[config.mk]
export PLATFORM = ihp-sg13g2
export DESIGN_NAME = seg7_capture_flat
export DESIGN_NICKNAME = d
export VERILOG_FILES = /design/src/rtl/seg7_capture_if.sv /design/src/rtl/seg7_capture.sv /design/src/flat_wrapper.sv
export SDC_FILE = /design/constraint.sdc
export NUM_CORES = 1
export LEC_CHECK = 0
export ABC_AREA = 1
export BUFFER_PORTS_ARGS = -buffer_cell sg13g2_buf_2
export CORE_ASPECT_RATIO = 0.7
export CORE_MARGIN = 20
export CORE_UTILIZATION = 51
export CTS_BUF_LIST = sg13g2_buf_16
export DETAILED_ROUTE_END_ITERATION = 16
export PLACE_DENSITY = 0.74
export SYNTH_ARGS = -nofsm -noshare
export SYNTH_HDL_FRONTEND = slang
export SYNTH_SLANG_ARGS = --single-unit
[constraint.sdc]
create_clock -name clk -period 1.1 [get_ports clk]
set_input_delay 0.165 -clock clk [delete_from_list [all_inputs] [get_ports clk]]
set_output_delay 0.165 -clock clk [all_outputs]
set_load 0.05 [all_outputs]
[src/rtl/seg7_capture_if.sv]
// seg7_capture_if: display-bus bundle for the 7-segment readback monitor.
//   seg_in      : segments {g,f,e,d,c,b,a}, seg_in[0] = g, active-high
//   an_in       : one-hot digit strobe, bit k = digit k
//   clr         : synchronous clear of captured state
//   digits_out  : captured nibbles, digit k at [4k+3:4k]
//   blank_out   : digit k last captured as all segments off
//   err_out     : sticky illegal-pattern / multi-hot-strobe flag
//   frame_valid : one-cycle pulse once every digit has been captured
// master drives the display lines, slave is the capture monitor.
interface seg7_capture_if #(
  parameter int unsigned N_DIGITS = 4
);
  logic [0:6]            seg_in;
  logic [N_DIGITS-1:0]   an_in;
  logic                  clr;
  logic [4*N_DIGITS-1:0] digits_out;
  logic [N_DIGITS-1:0]   blank_out;
  logic                  err_out;
  logic                  frame_valid;

  modport master (
    output seg_in, an_in, clr,
    input  digits_out, blank_out, err_out, frame_valid
  );

  modport slave (
    input  seg_in, an_in, clr,
    output digits_out, blank_out, err_out, frame_valid
  );
endinterface

[src/rtl/seg7_capture.sv]
// seg7_capture: decodes multiplexed 7-segment lines back into per-digit hex
// nibbles. A sample {an,seg} is captured once it has been seen on
// STABLE_CYCLES consecutive edges; only one capture is taken per dwell.
// Ports:
//   clk     : system clock, rising edge
//   reset_n : asynchronous active-low reset
//   bus     : seg7_capture_if.slave (seg_in, an_in, clr in; digits_out,
//             blank_out, err_out, frame_valid out, all registered)
// Build option:
//   SEGCAP_SYNC_EN : adds a 2-flop synchroniser on seg_in/an_in ahead of
//                    sampling (+2 cycles latency) for asynchronous sources.
module seg7_capture #(
  parameter int unsigned N_DIGITS      = 4,
  parameter int unsigned STABLE_CYCLES = 4
) (
  input  logic            clk,
  input  logic            reset_n,
  seg7_capture_if.slave   bus
);

  localparam int unsigned SEG_W = 7;
  localparam int unsigned S_W   = N_DIGITS + SEG_W;
  localparam int unsigned DIG_W = 4 * N_DIGITS;
  localparam int unsigned CNT_W = $clog2(STABLE_CYCLES);

  localparam logic [CNT_W-1:0] CNT_MAX = CNT_W'(STABLE_CYCLES - 1);
  localparam logic [CNT_W-1:0] CNT_ARM = CNT_W'(STABLE_CYCLES - 2);

  localparam logic [0:0] ST_TRACK    = 1'b0;
  localparam logic [0:0] ST_CAPTURED = 1'b1;

  // Decode {g..a} into {legal, nibble}; all-off is handled separately.
  function automatic logic [4:0] decode_seg(input logic [SEG_W-1:0] p);
    logic [4:0] r;
    r = 5'h00;
    case (p)
      7'b0111111: r = {1'b1, 4'h0};
      7'b0000110: r = {1'b1, 4'h1};
      7'b1011011: r = {1'b1, 4'h2};
      7'b1001111: r = {1'b1, 4'h3};
      7'b1100110: r = {1'b1, 4'h4};
      7'b1101101: r = {1'b1, 4'h5};
      7'b1111101: r = {1'b1, 4'h6};
      7'b0000111: r = {1'b1, 4'h7};
      7'b1111111: r = {1'b1, 4'h8};
      7'b1101111: r = {1'b1, 4'h9};
      7'b1110111: r = {1'b1, 4'hA};
      7'b1111100: r = {1'b1, 4'hB};
      7'b0111001: r = {1'b1, 4'hC};
      7'b1011110: r = {1'b1, 4'hD};
      7'b1111001: r = {1'b1, 4'hE};
      7'b1110001: r = {1'b1, 4'hF};
      default:    r = 5'h00;
    endcase
    return r;
  endfunction

  logic [S_W-1:0] s;

`ifdef SEGCAP_SYNC_EN
  logic [S_W-1:0] sync_q1;
  logic [S_W-1:0] sync_q2;

  // Two-flop synchroniser for pin-level display lines.
  always_ff @(posedge clk or negedge reset_n) begin
    if (!reset_n) begin
      sync_q1 <= '0;
      sync_q2 <= '0;
    end else begin
      sync_q1 <= {bus.an_in, bus.seg_in};
      sync_q2 <= sync_q1;
    end
  end

  assign s = sync_q2;
`else
  assign s = {bus.an_in, bus.seg_in};
`endif

  logic [0:0]          state_q, state_d;
  logic [CNT_W-1:0]    cnt_q, cnt_d;
  logic [S_W-1:0]      s_prev_q;
  logic [DIG_W-1:0]    digits_q, digits_d;
  logic [N_DIGITS-1:0] blank_q, blank_d;
  logic                err_q, err_d;
  logic [N_DIGITS-1:0] seen_q, seen_d;
  logic                fv_q, fv_d;

  logic                match;
  logic                capture;
  logic [N_DIGITS-1:0] an_v;
  logic [SEG_W-1:0]    seg_v;
  logic [4:0]          dec;

  // State register and captured outputs.
  always_ff @(posedge clk or negedge reset_n) begin
    if (!reset_n) begin
      state_q  <= ST_TRACK;
      cnt_q    <= '0;
      s_prev_q <= '0;
      digits_q <= '0;
      blank_q  <= '1;
      err_q    <= 1'b0;
      seen_q   <= '0;
      fv_q     <= 1'b0;
    end else begin
      state_q  <= state_d;
      cnt_q    <= cnt_d;
      s_prev_q <= s;
      digits_q <= digits_d;
      blank_q  <= blank_d;
      err_q    <= err_d;
      seen_q   <= seen_d;
      fv_q     <= fv_d;
    end
  end

  // Stability tracking, capture evaluation and frame bookkeeping.
  always_comb begin
    state_d  = state_q;
    cnt_d    = '0;
    digits_d = digits_q;
    blank_d  = blank_q;
    err_d    = err_q;
    seen_d   = seen_q;
    fv_d     = 1'b0;
    capture  = 1'b0;
    match    = (s == s_prev_q);
    an_v     = s[S_W-1:SEG_W];
    seg_v    = s[SEG_W-1:0];
    dec      = decode_seg(seg_v);

    if (match) begin
      cnt_d = (cnt_q == CNT_MAX) ? cnt_q : cnt_q + CNT_W'(1);
    end

    // Capture fires on the edge that makes the dwell STABLE_CYCLES samples long.
    case (state_q)
      ST_TRACK: begin
        if (match && (cnt_q == CNT_ARM)) begin
          capture = 1'b1;
          state_d = ST_CAPTURED;
        end
      end
      ST_CAPTURED: begin
        if (!match) state_d = ST_TRACK;
      end
      default: state_d = ST_TRACK;
    endcase

    if (capture && (an_v != '0)) begin
      if (!$onehot(an_v)) begin
        err_d = 1'b1;
      end else if (seg_v == '0) begin
        blank_d = blank_q | an_v;
        seen_d  = seen_q | an_v;
      end else if (dec[4]) begin
        for (int k = 0; k < int'(N_DIGITS); k++) begin
          if (an_v[k]) digits_d[4*k +: 4] = dec[3:0];
        end
        blank_d = blank_q & ~an_v;
        seen_d  = seen_q | an_v;
      end else begin
        err_d = 1'b1;
      end

      // Completing the frame pulses and restarts the seen mask on the same edge.
      if (&seen_d) begin
        fv_d   = 1'b1;
        seen_d = '0;
      end
    end

    // Clear wins over a capture in the same cycle.
    if (bus.clr) begin
      state_d  = ST_TRACK;
      cnt_d    = '0;
      digits_d = '0;
      blank_d  = '1;
      err_d    = 1'b0;
      seen_d   = '0;
      fv_d     = 1'b0;
    end
  end

  assign bus.digits_out  = digits_q;
  assign bus.blank_out   = blank_q;
  assign bus.err_out     = err_q;
  assign bus.frame_valid = fv_q;

endmodule

[src/flat_wrapper.sv]
// flat-port wrapper written by rule: the top's interface ports become plain ports
module seg7_capture_flat 
#(
  parameter int unsigned N_DIGITS      = 4,
  parameter int unsigned STABLE_CYCLES = 4
)
  (clk, reset_n, bus_seg_in, bus_an_in, bus_clr, bus_digits_out, bus_blank_out, bus_err_out, bus_frame_valid);
  seg7_capture_if #(.N_DIGITS(N_DIGITS)) bus_i ();
  input  logic clk;
  input  logic reset_n;
  input wire logic [$bits(bus_i.seg_in)-1:0] bus_seg_in;
  input wire logic [$bits(bus_i.an_in)-1:0] bus_an_in;
  input wire logic [$bits(bus_i.clr)-1:0] bus_clr;
  output wire logic [$bits(bus_i.digits_out)-1:0] bus_digits_out;
  output wire logic [$bits(bus_i.blank_out)-1:0] bus_blank_out;
  output wire logic [$bits(bus_i.err_out)-1:0] bus_err_out;
  output wire logic [$bits(bus_i.frame_valid)-1:0] bus_frame_valid;
  assign bus_i.seg_in = bus_seg_in;
  assign bus_i.an_in = bus_an_in;
  assign bus_i.clr = bus_clr;
  assign bus_digits_out = bus_i.digits_out;
  assign bus_blank_out = bus_i.blank_out;
  assign bus_err_out = bus_i.err_out;
  assign bus_frame_valid = bus_i.frame_valid;
  seg7_capture #(.N_DIGITS(N_DIGITS), .STABLE_CYCLES(STABLE_CYCLES)) u_core (.clk(clk), .reset_n(reset_n), .bus(bus_i));
endmodule
==> results.md, run 1 <==
* Worst-path clk slew at 0.02 ns
* DPL Wire Length at 6.13 mm
* Failing checks: negative setup slack
* CP max FO at 5
* CTS tree: done
* Cells after Synth at 273
* Per-cell routed wire length at 21.1 um
* DRC errors left at 0
* Status: complete, but fails checks
* Root buf cell: buf_16
* R2r startpoint: u_core.s_prev_q[8]
* Share of post-route cells with drive strength above 1 at 25.5%
* Seq cells post-synth at 40
* Number of global-route vias before repair at 2080
* Max transition margin at 91.5%
* Sequential fraction of the synthesis area at 50.0%
* CP Buf/Inv Count at 1
* DR iter-0 viols at 61
* Cell row count at 18
* Max Root-Sink Buffers at 2
* Area grow syn2layout at 31.8%
* Setup_tns at -5.88 ns
* Final hold vios at 0
* Nets at 393
* FMAX at 0.720 GHz
* WP data required at 1.14 ns
* Diode count at 0
* Remaining Overflow, GRT at 0
* Class of the worst hold path: in2reg
* Crit path DAT at 1.43 ns
* Util after Layout at 72.9%
* Critical R2R Capture: u_core.bus.digits_out[4]
* Fin Clk Skew at 0.00145 ns
* Slew Limit Fails at 0
* Max_cap viols at 0
* Mapped cell area at 0.00392 mm2
* Syn_area_per_cell at 14.3 um2
* Setup crit end kind: flip-flop
* Port bufs at 35
* Crit path to: u_core.bus.digits_out[4]
* Die width at 145 um
* Largest net degree at the start of global routing at 9
* CP top delay family: simple AND/OR/NAND/NOR gates
* Unrepaired setup endpoints after global routing: yes
* IO Count at 36
* Global-route wire length before repair at 12.7 mm
* YS warnings at 1
* Final-report setup violation count at 26
* GRT Util Overall at 7.04%
* Pwr dens at 758 mW/mm2
* Worst setup path start: u_core.s_prev_q[8]
* Clk sink count at 40
* Reg2Reg Depth at 10
* Crit path cell chain: xor2_1 -> nor3_1 -> nand3_1 -> nand2b_2 -> nor2b_2 -> nand2_2 -> nor2_2 -> buf_1 -> nand2_1 -> nand2_1
* Starting density of the core at 55.3%
* Slack of the critical path at -0.288 ns
* Final Cycle Share at 126%
* CP max-delay cell: nor3_1
* Most frequent CP cell: nand2_1
* Vias at 1992
* Initial antenna violation count at 0
* Tmin final at 1.39 ns
* Die area at 0.0164 mm2
* Vias/cell at 5.28
* CORE AREA at 0.00709 mm2
* Critical Path Start Type: flip-flop
* Net Count, Synth at 287
* Maximum vdd ir drop at 8.59 mV
* Max-fanout violation count at 0
* Gpl congestion at 0.509
* Clk Latency, worst-skew pair at 0.16 ns
* Setup CP Type: reg2reg
* Worst path depth at 10
* Final ANT Viol Nets at 0
* Die Y at 113 um
* Initial DRT Pass Iterations at 4
* Yosys cell types at 25
* H-tree Lvls at 3
* Reg2Reg Setup Slack at -0.29 ns
* Cts bufs inserted at 9
* Pleak at 159 nW
* Total wire length at 7.97 mm
* Fillers at 321
* Slew @ Worst Pin at 0.212 ns
* Tapcells inserted at 0
* Max incr delay on CP at 0.19 ns
-- registers in the layout, summed over array words and instances (netlist names) --
name,cells
u_core.bus.frame_valid,1
u_core.seen_q,4
u_core.bus.err_out,1
u_core.s_prev_q,11
u_core.state_q,1
u_core.bus.blank_out,4
u_core.cnt_q,2
u_core.bus.digits_out,16
-- through the flow --
step / worst slack, ns / instance area, um2 / power, mW / cells / hold WS, ns
3_3_place_gp: -0.333 / 4650 / 2.27 / 361 / 0.263
4_1_cts: -0.263 / 5110 / 3.93 / 375 / 0.111
3_5_place_dp: -0.381 / 4650 / 2.28 / 361 / 0.262
6_report: -0.288 / 5160 / 3.91 / 377 / 0.122
5_1_grt: -0.396 / 5160 / 4.02 / 377 / 0.104
2_1_floorplan: -0.0481 / 3950 / 2.16 / 273 / 0.197
-- layer usage --
| layer | share of wire (%) | vias to the layer above | routed length, um | global-route usage (%) |
|---|---|---|---|---|
| Metal5 | 0 | - | 0 | 0 |
| Metal4 | 1.0 | 0 | 82 | 0 |
| Metal3 | 46 | 18 | 3690 | 11.2 |
| Metal2 | 53 | 873 | 4190 | 17.9 |
| Metal1 | - | 1101 | - | - |
-- Yosys cell counts (all sizes together) --
master	number	area share, %
a21oi	9	2.1
a221oi	1	0.37
and2	1	0.23
and3	1	0.32
and4	1	0.37
buf	2	1.2
dfrbpq	40	50
inv	34	5.0
nand2	88	17
nand2b	6	1.5
nand3	27	6.3
nand4	1	0.28
nor2	33	6.9
nor2b	3	0.79
nor3	5	1.5
nor4	1	0.56
o21ai	12	2.8
xnor2	3	1.1
xor2	5	1.9
-- final cells by class --
cell class	count	area [um2]	area share, %
multi-input combinational	197	1790	34.8
inverter	34	196	3.79
sequential	40	1960	37.9
timing repair buffer	97	806	15.6
clock buffer	9	408	7.91
-- cell families after synthesis --
| group | after synthesis | share of synthesized area [%] |
|---|---|---|
| xor gates and xnor gates | 8 | 2.96 |
| and+or+nand+nor | 167 | 35.6 |
| buffers and inverters | 36 | 6.21 |
| DFF | 40 | 50.0 |
| AOI/OAI and AO/OA | 22 | 5.23 |
-- timing repair --
item	4_1_cts	5_1_grt
hold buffers	0	0
setup buffers	5	4
pin swaps	6	11
setup endpoints to repair	26	27
cloned	0	0
hold endpoints to repair	0	0
resized for setup	6	9
-- worst min-delay path by stage --
| stage | start | to | slack [ns] | depth (start not counted) |
|---|---|---|---|---|
| 2_1_floorplan | bus_seg_in[0] | u_core.s_prev_q[0] | 0.20 | 0 |
| 3_3_place_gp | u_core.cnt_q[0] | u_core.cnt_q[0] | 0.26 | 1 |
| 3_5_place_dp | u_core.cnt_q[0] | u_core.cnt_q[0] | 0.26 | 1 |
| 4_1_cts | bus_seg_in[0] | u_core.s_prev_q[0] | 0.11 | 1 |
| 5_1_grt | bus_seg_in[5] | u_core.s_prev_q[5] | 0.10 | 1 |
| 6_report | bus_seg_in[5] | u_core.s_prev_q[5] | 0.12 | 1 |
-- cells in the final DEF, fill, tap and decap left out, types with 2 or more instances in the layout --
master,Yosys,final
inv_2,6,6
buf_4,0,2
dfrbpq_1,40,40
nor3_1,3,3
buf_1,0,55
nor2b_1,2,2
xnor2_1,3,3
nand3_1,27,27
xor2_1,5,5
nand2_1,83,72
nand2_2,5,16
o21ai_1,12,12
nand2b_1,5,4
nor3_2,2,2
nor2_1,24,19
nor2_2,9,14
inv_1,28,28
a21oi_2,0,3
a21oi_1,9,6
nand2b_2,1,2
buf_2,0,39
buf_16,0,9
-- power breakdown --
| group | switching (mW) | total, mW | internal (mW) |
|---|---|---|---|
| registers | 0.00909 | 2.01 | 2.00 |
| clock network | 0.453 | 1.64 | 1.19 |
| logic | 0.174 | 0.266 | 0.0925 |
(Power assumes the default switching activity.)
==> inputs of run 2 (changes only) <==
--- a/config.mk
+++ b/config.mk
@@ -12,4 +12,5 @@
 export CORE_UTILIZATION = 51
 export CTS_BUF_LIST = sg13g2_buf_16
+export CTS_CLUSTER_DIAMETER = 150
 export DETAILED_ROUTE_END_ITERATION = 16
 export PLACE_DENSITY = 0.74
==> constraint.sdc (replaced) <==
create_clock -name clk -period 1.1 [get_ports clk]
set_input_delay 0.11 -clock clk [delete_from_list [all_inputs] [get_ports clk]]
set_output_delay 0.11 -clock clk [all_outputs]
set_load 0.05 [all_outputs]
==> results.md, run 2 (same netlist as run 1, synthesis figures left out) <==
* Starting density of the core at 55.3%
* Area of the multi-input gates at 0.00174 mm2
* Pwr dens at 758 mW/mm2
* Max transition margin at 91.8%
* CP top delay family: simple AND/OR/NAND/NOR gates
* Port bufs at 35
* DPL Wire Length at 5.99 mm
* DRC errors left at 0
* Status: complete, but fails checks
* Gpl congestion at 0.506
* Vias/cell at 5.52
* Fillers at 349
* Class of the worst hold path: in2reg
* Slew @ Worst Pin at 0.206 ns
* Worst-path clk slew at 0.02 ns
* Hold depth at 1
* Setup CP Type: reg2reg
* WP data required at 1.14 ns
* Pleak at 153 nW
* Final hold vios at 0
* Share of post-route cells with drive strength above 1 at 22.0%
* CP max FO at 5
* Maximum vdd ir drop at 6.57 mV
* R2r startpoint: u_core.s_prev_q[1]
* Wire length on Metal4 at 201 um
* Register area at 0.00196 mm2
* Tmin final at 1.38 ns
* Final ANT Viol Nets at 0
* CP Buf/Inv Count at 1
* Max incr delay on CP at 0.17 ns
* Metal3 WL post-DR at 3.80 mm
* CORE AREA at 0.00709 mm2
* Remaining Overflow, GRT at 0
* Fin Clk Skew at 0.00334 ns
* Critical R2R Capture: u_core.bus.digits_out[15]
* Critical Path Start Type: flip-flop
* Slew Limit Fails at 0
* GRT Util Overall at 7.21%
* Initial DRT Pass Iterations at 4
* Crit path cell chain: xnor2_1 -> nand2_1 -> nor4_2 -> nand3_1 -> nand2b_2 -> nor2b_2 -> nand2_2 -> nor2_2 -> inv_2 -> nand3_1 -> nand2_1
* Max_cap viols at 0
* DR iter-0 viols at 106
* Area grow syn2layout at 31.2%
* Setup crit end kind: flip-flop
* Clk sink count at 40
* Diode count at 0
* Final-report setup violation count at 26
* Total wire length at 7.91 mm
* Clk Latency, worst-skew pair at 0.16 ns
* Final Cycle Share at 125%
* CTS tree: done
* Global-route wire length before repair at 13.3 mm
* Number of global-route vias before repair at 2220
* Cell row count at 18
* Largest net degree at the start of global routing at 9
* FMAX at 0.725 GHz
* Die Y at 113 um
* Per-cell routed wire length at 20.7 um
* Cts bufs inserted at 9
* Max reg flops at 16
* CP max-delay cell: dfrbpq_1
* Root buf cell: buf_16
* Util after Layout at 72.5%
* Commonest non-fill, non-tap cell in the layout: nand2_1
* Nets at 398
* Failing checks: negative setup slack
* Tapcells inserted at 0
* Vias at 2107
* Most frequent cells in the layout: 81 x nand2_1, 58 x buf_1, 43 x buf_2
* Unrepaired setup endpoints after global routing: yes
* H-tree Lvls at 3
* Die area at 0.0164 mm2
* Die width at 145 um
* Routed Metal2 length at 3.88 mm
* Crit path DAT at 1.42 ns
* Max-fanout violation count at 0
* IO Count at 36
* Cts hold-fix bufs at 0
* Reg2Reg Depth at 11
* Max Root-Sink Buffers at 2
* DP Worst Slack at -0.290 ns
* Slack of the critical path at -0.280 ns
* Hold Path End: u_core.s_prev_q[0]
* Worst Min Path Start: bus_seg_in[0]
* Reg2Reg Setup Slack at -0.28 ns
* Initial antenna violation count at 0
run 2: cell count changes in the layout (fill, tap and decap cells not counted), sizes merged:
cell / change
buf: +5
run 2: how the worst max path moves through the flow:
stage,start,endpoint,slack [ns],depth (start not counted)
after detailed placement,bus_seg_in[1],u_core.bus.digits_out[8],-0.29,12
after floorplan,u_core.s_prev_q[5],u_core.bus.digits_out[10],-0.05,11
after CTS,u_core.s_prev_q[1],u_core.bus.digits_out[8],-0.27,11
after global placement,bus_seg_in[1],u_core.bus.digits_out[12],-0.26,12
after global routing,u_core.s_prev_q[1],u_core.bus.digits_out[15],-0.42,11
final,u_core.s_prev_q[1],u_core.bus.digits_out[15],-0.28,11
run 2: area by class of cell:
type	count	area share, %
inverters	34	3.81
repair buffers	102	16.2
flip-flops and latches	40	38.1
multi-input cells	197	33.9
clock buffers	9	7.94
run 2: repair_timing:
action                                  in CTS  in global routing
setup buffers                                1                  4
endpoints found under the setup margin      26                 29
gates resized for setup                      1                  7
pin swaps                                    0                  8
run 2: power by group:
group          internal, mW  switching, mW
combinational        0.0899          0.170
clock                  1.19          0.442
sequential             2.00        0.00841
run 2: per-layer routing:
metal / part of all wire (%) / track usage (%) / vias to the layer above
Metal5: 0.38 / 0 / -
Metal4: 2.5 / 0 / 3
Metal3: 48 / 12.3 / 44
Metal2: 49 / 17.1 / 944
Metal1: - / - / 1116
run 2: metrics by stage:
stage	cell area [um2]	setup TNS (ns)	hold WS, ns	instances	power (mW)
final	5140	-6.44	0.0641	382	3.90
after global routing	5140	-9.84	0.0419	382	4.00
after CTS	5070	-5.74	0.0517	378	3.91
after detailed placement	4650	-6.53	0.228	368	2.27
after global placement	4650	-6.08	0.225	368	2.27
after floorplan	3920	-0.665	0.142	273	2.15
run 2: worst register-to-register path: cells and delay by family, from the launching register on:
| family | cells | stage delay [ns] |
|---|---|---|
| AND/OR/NAND/NOR | 9 | 0.95 |
| flip-flops | 1 | 0.17 |
| XOR/XNOR | 1 | 0.09 |
| buffers and inverters | 1 | 0.06 |
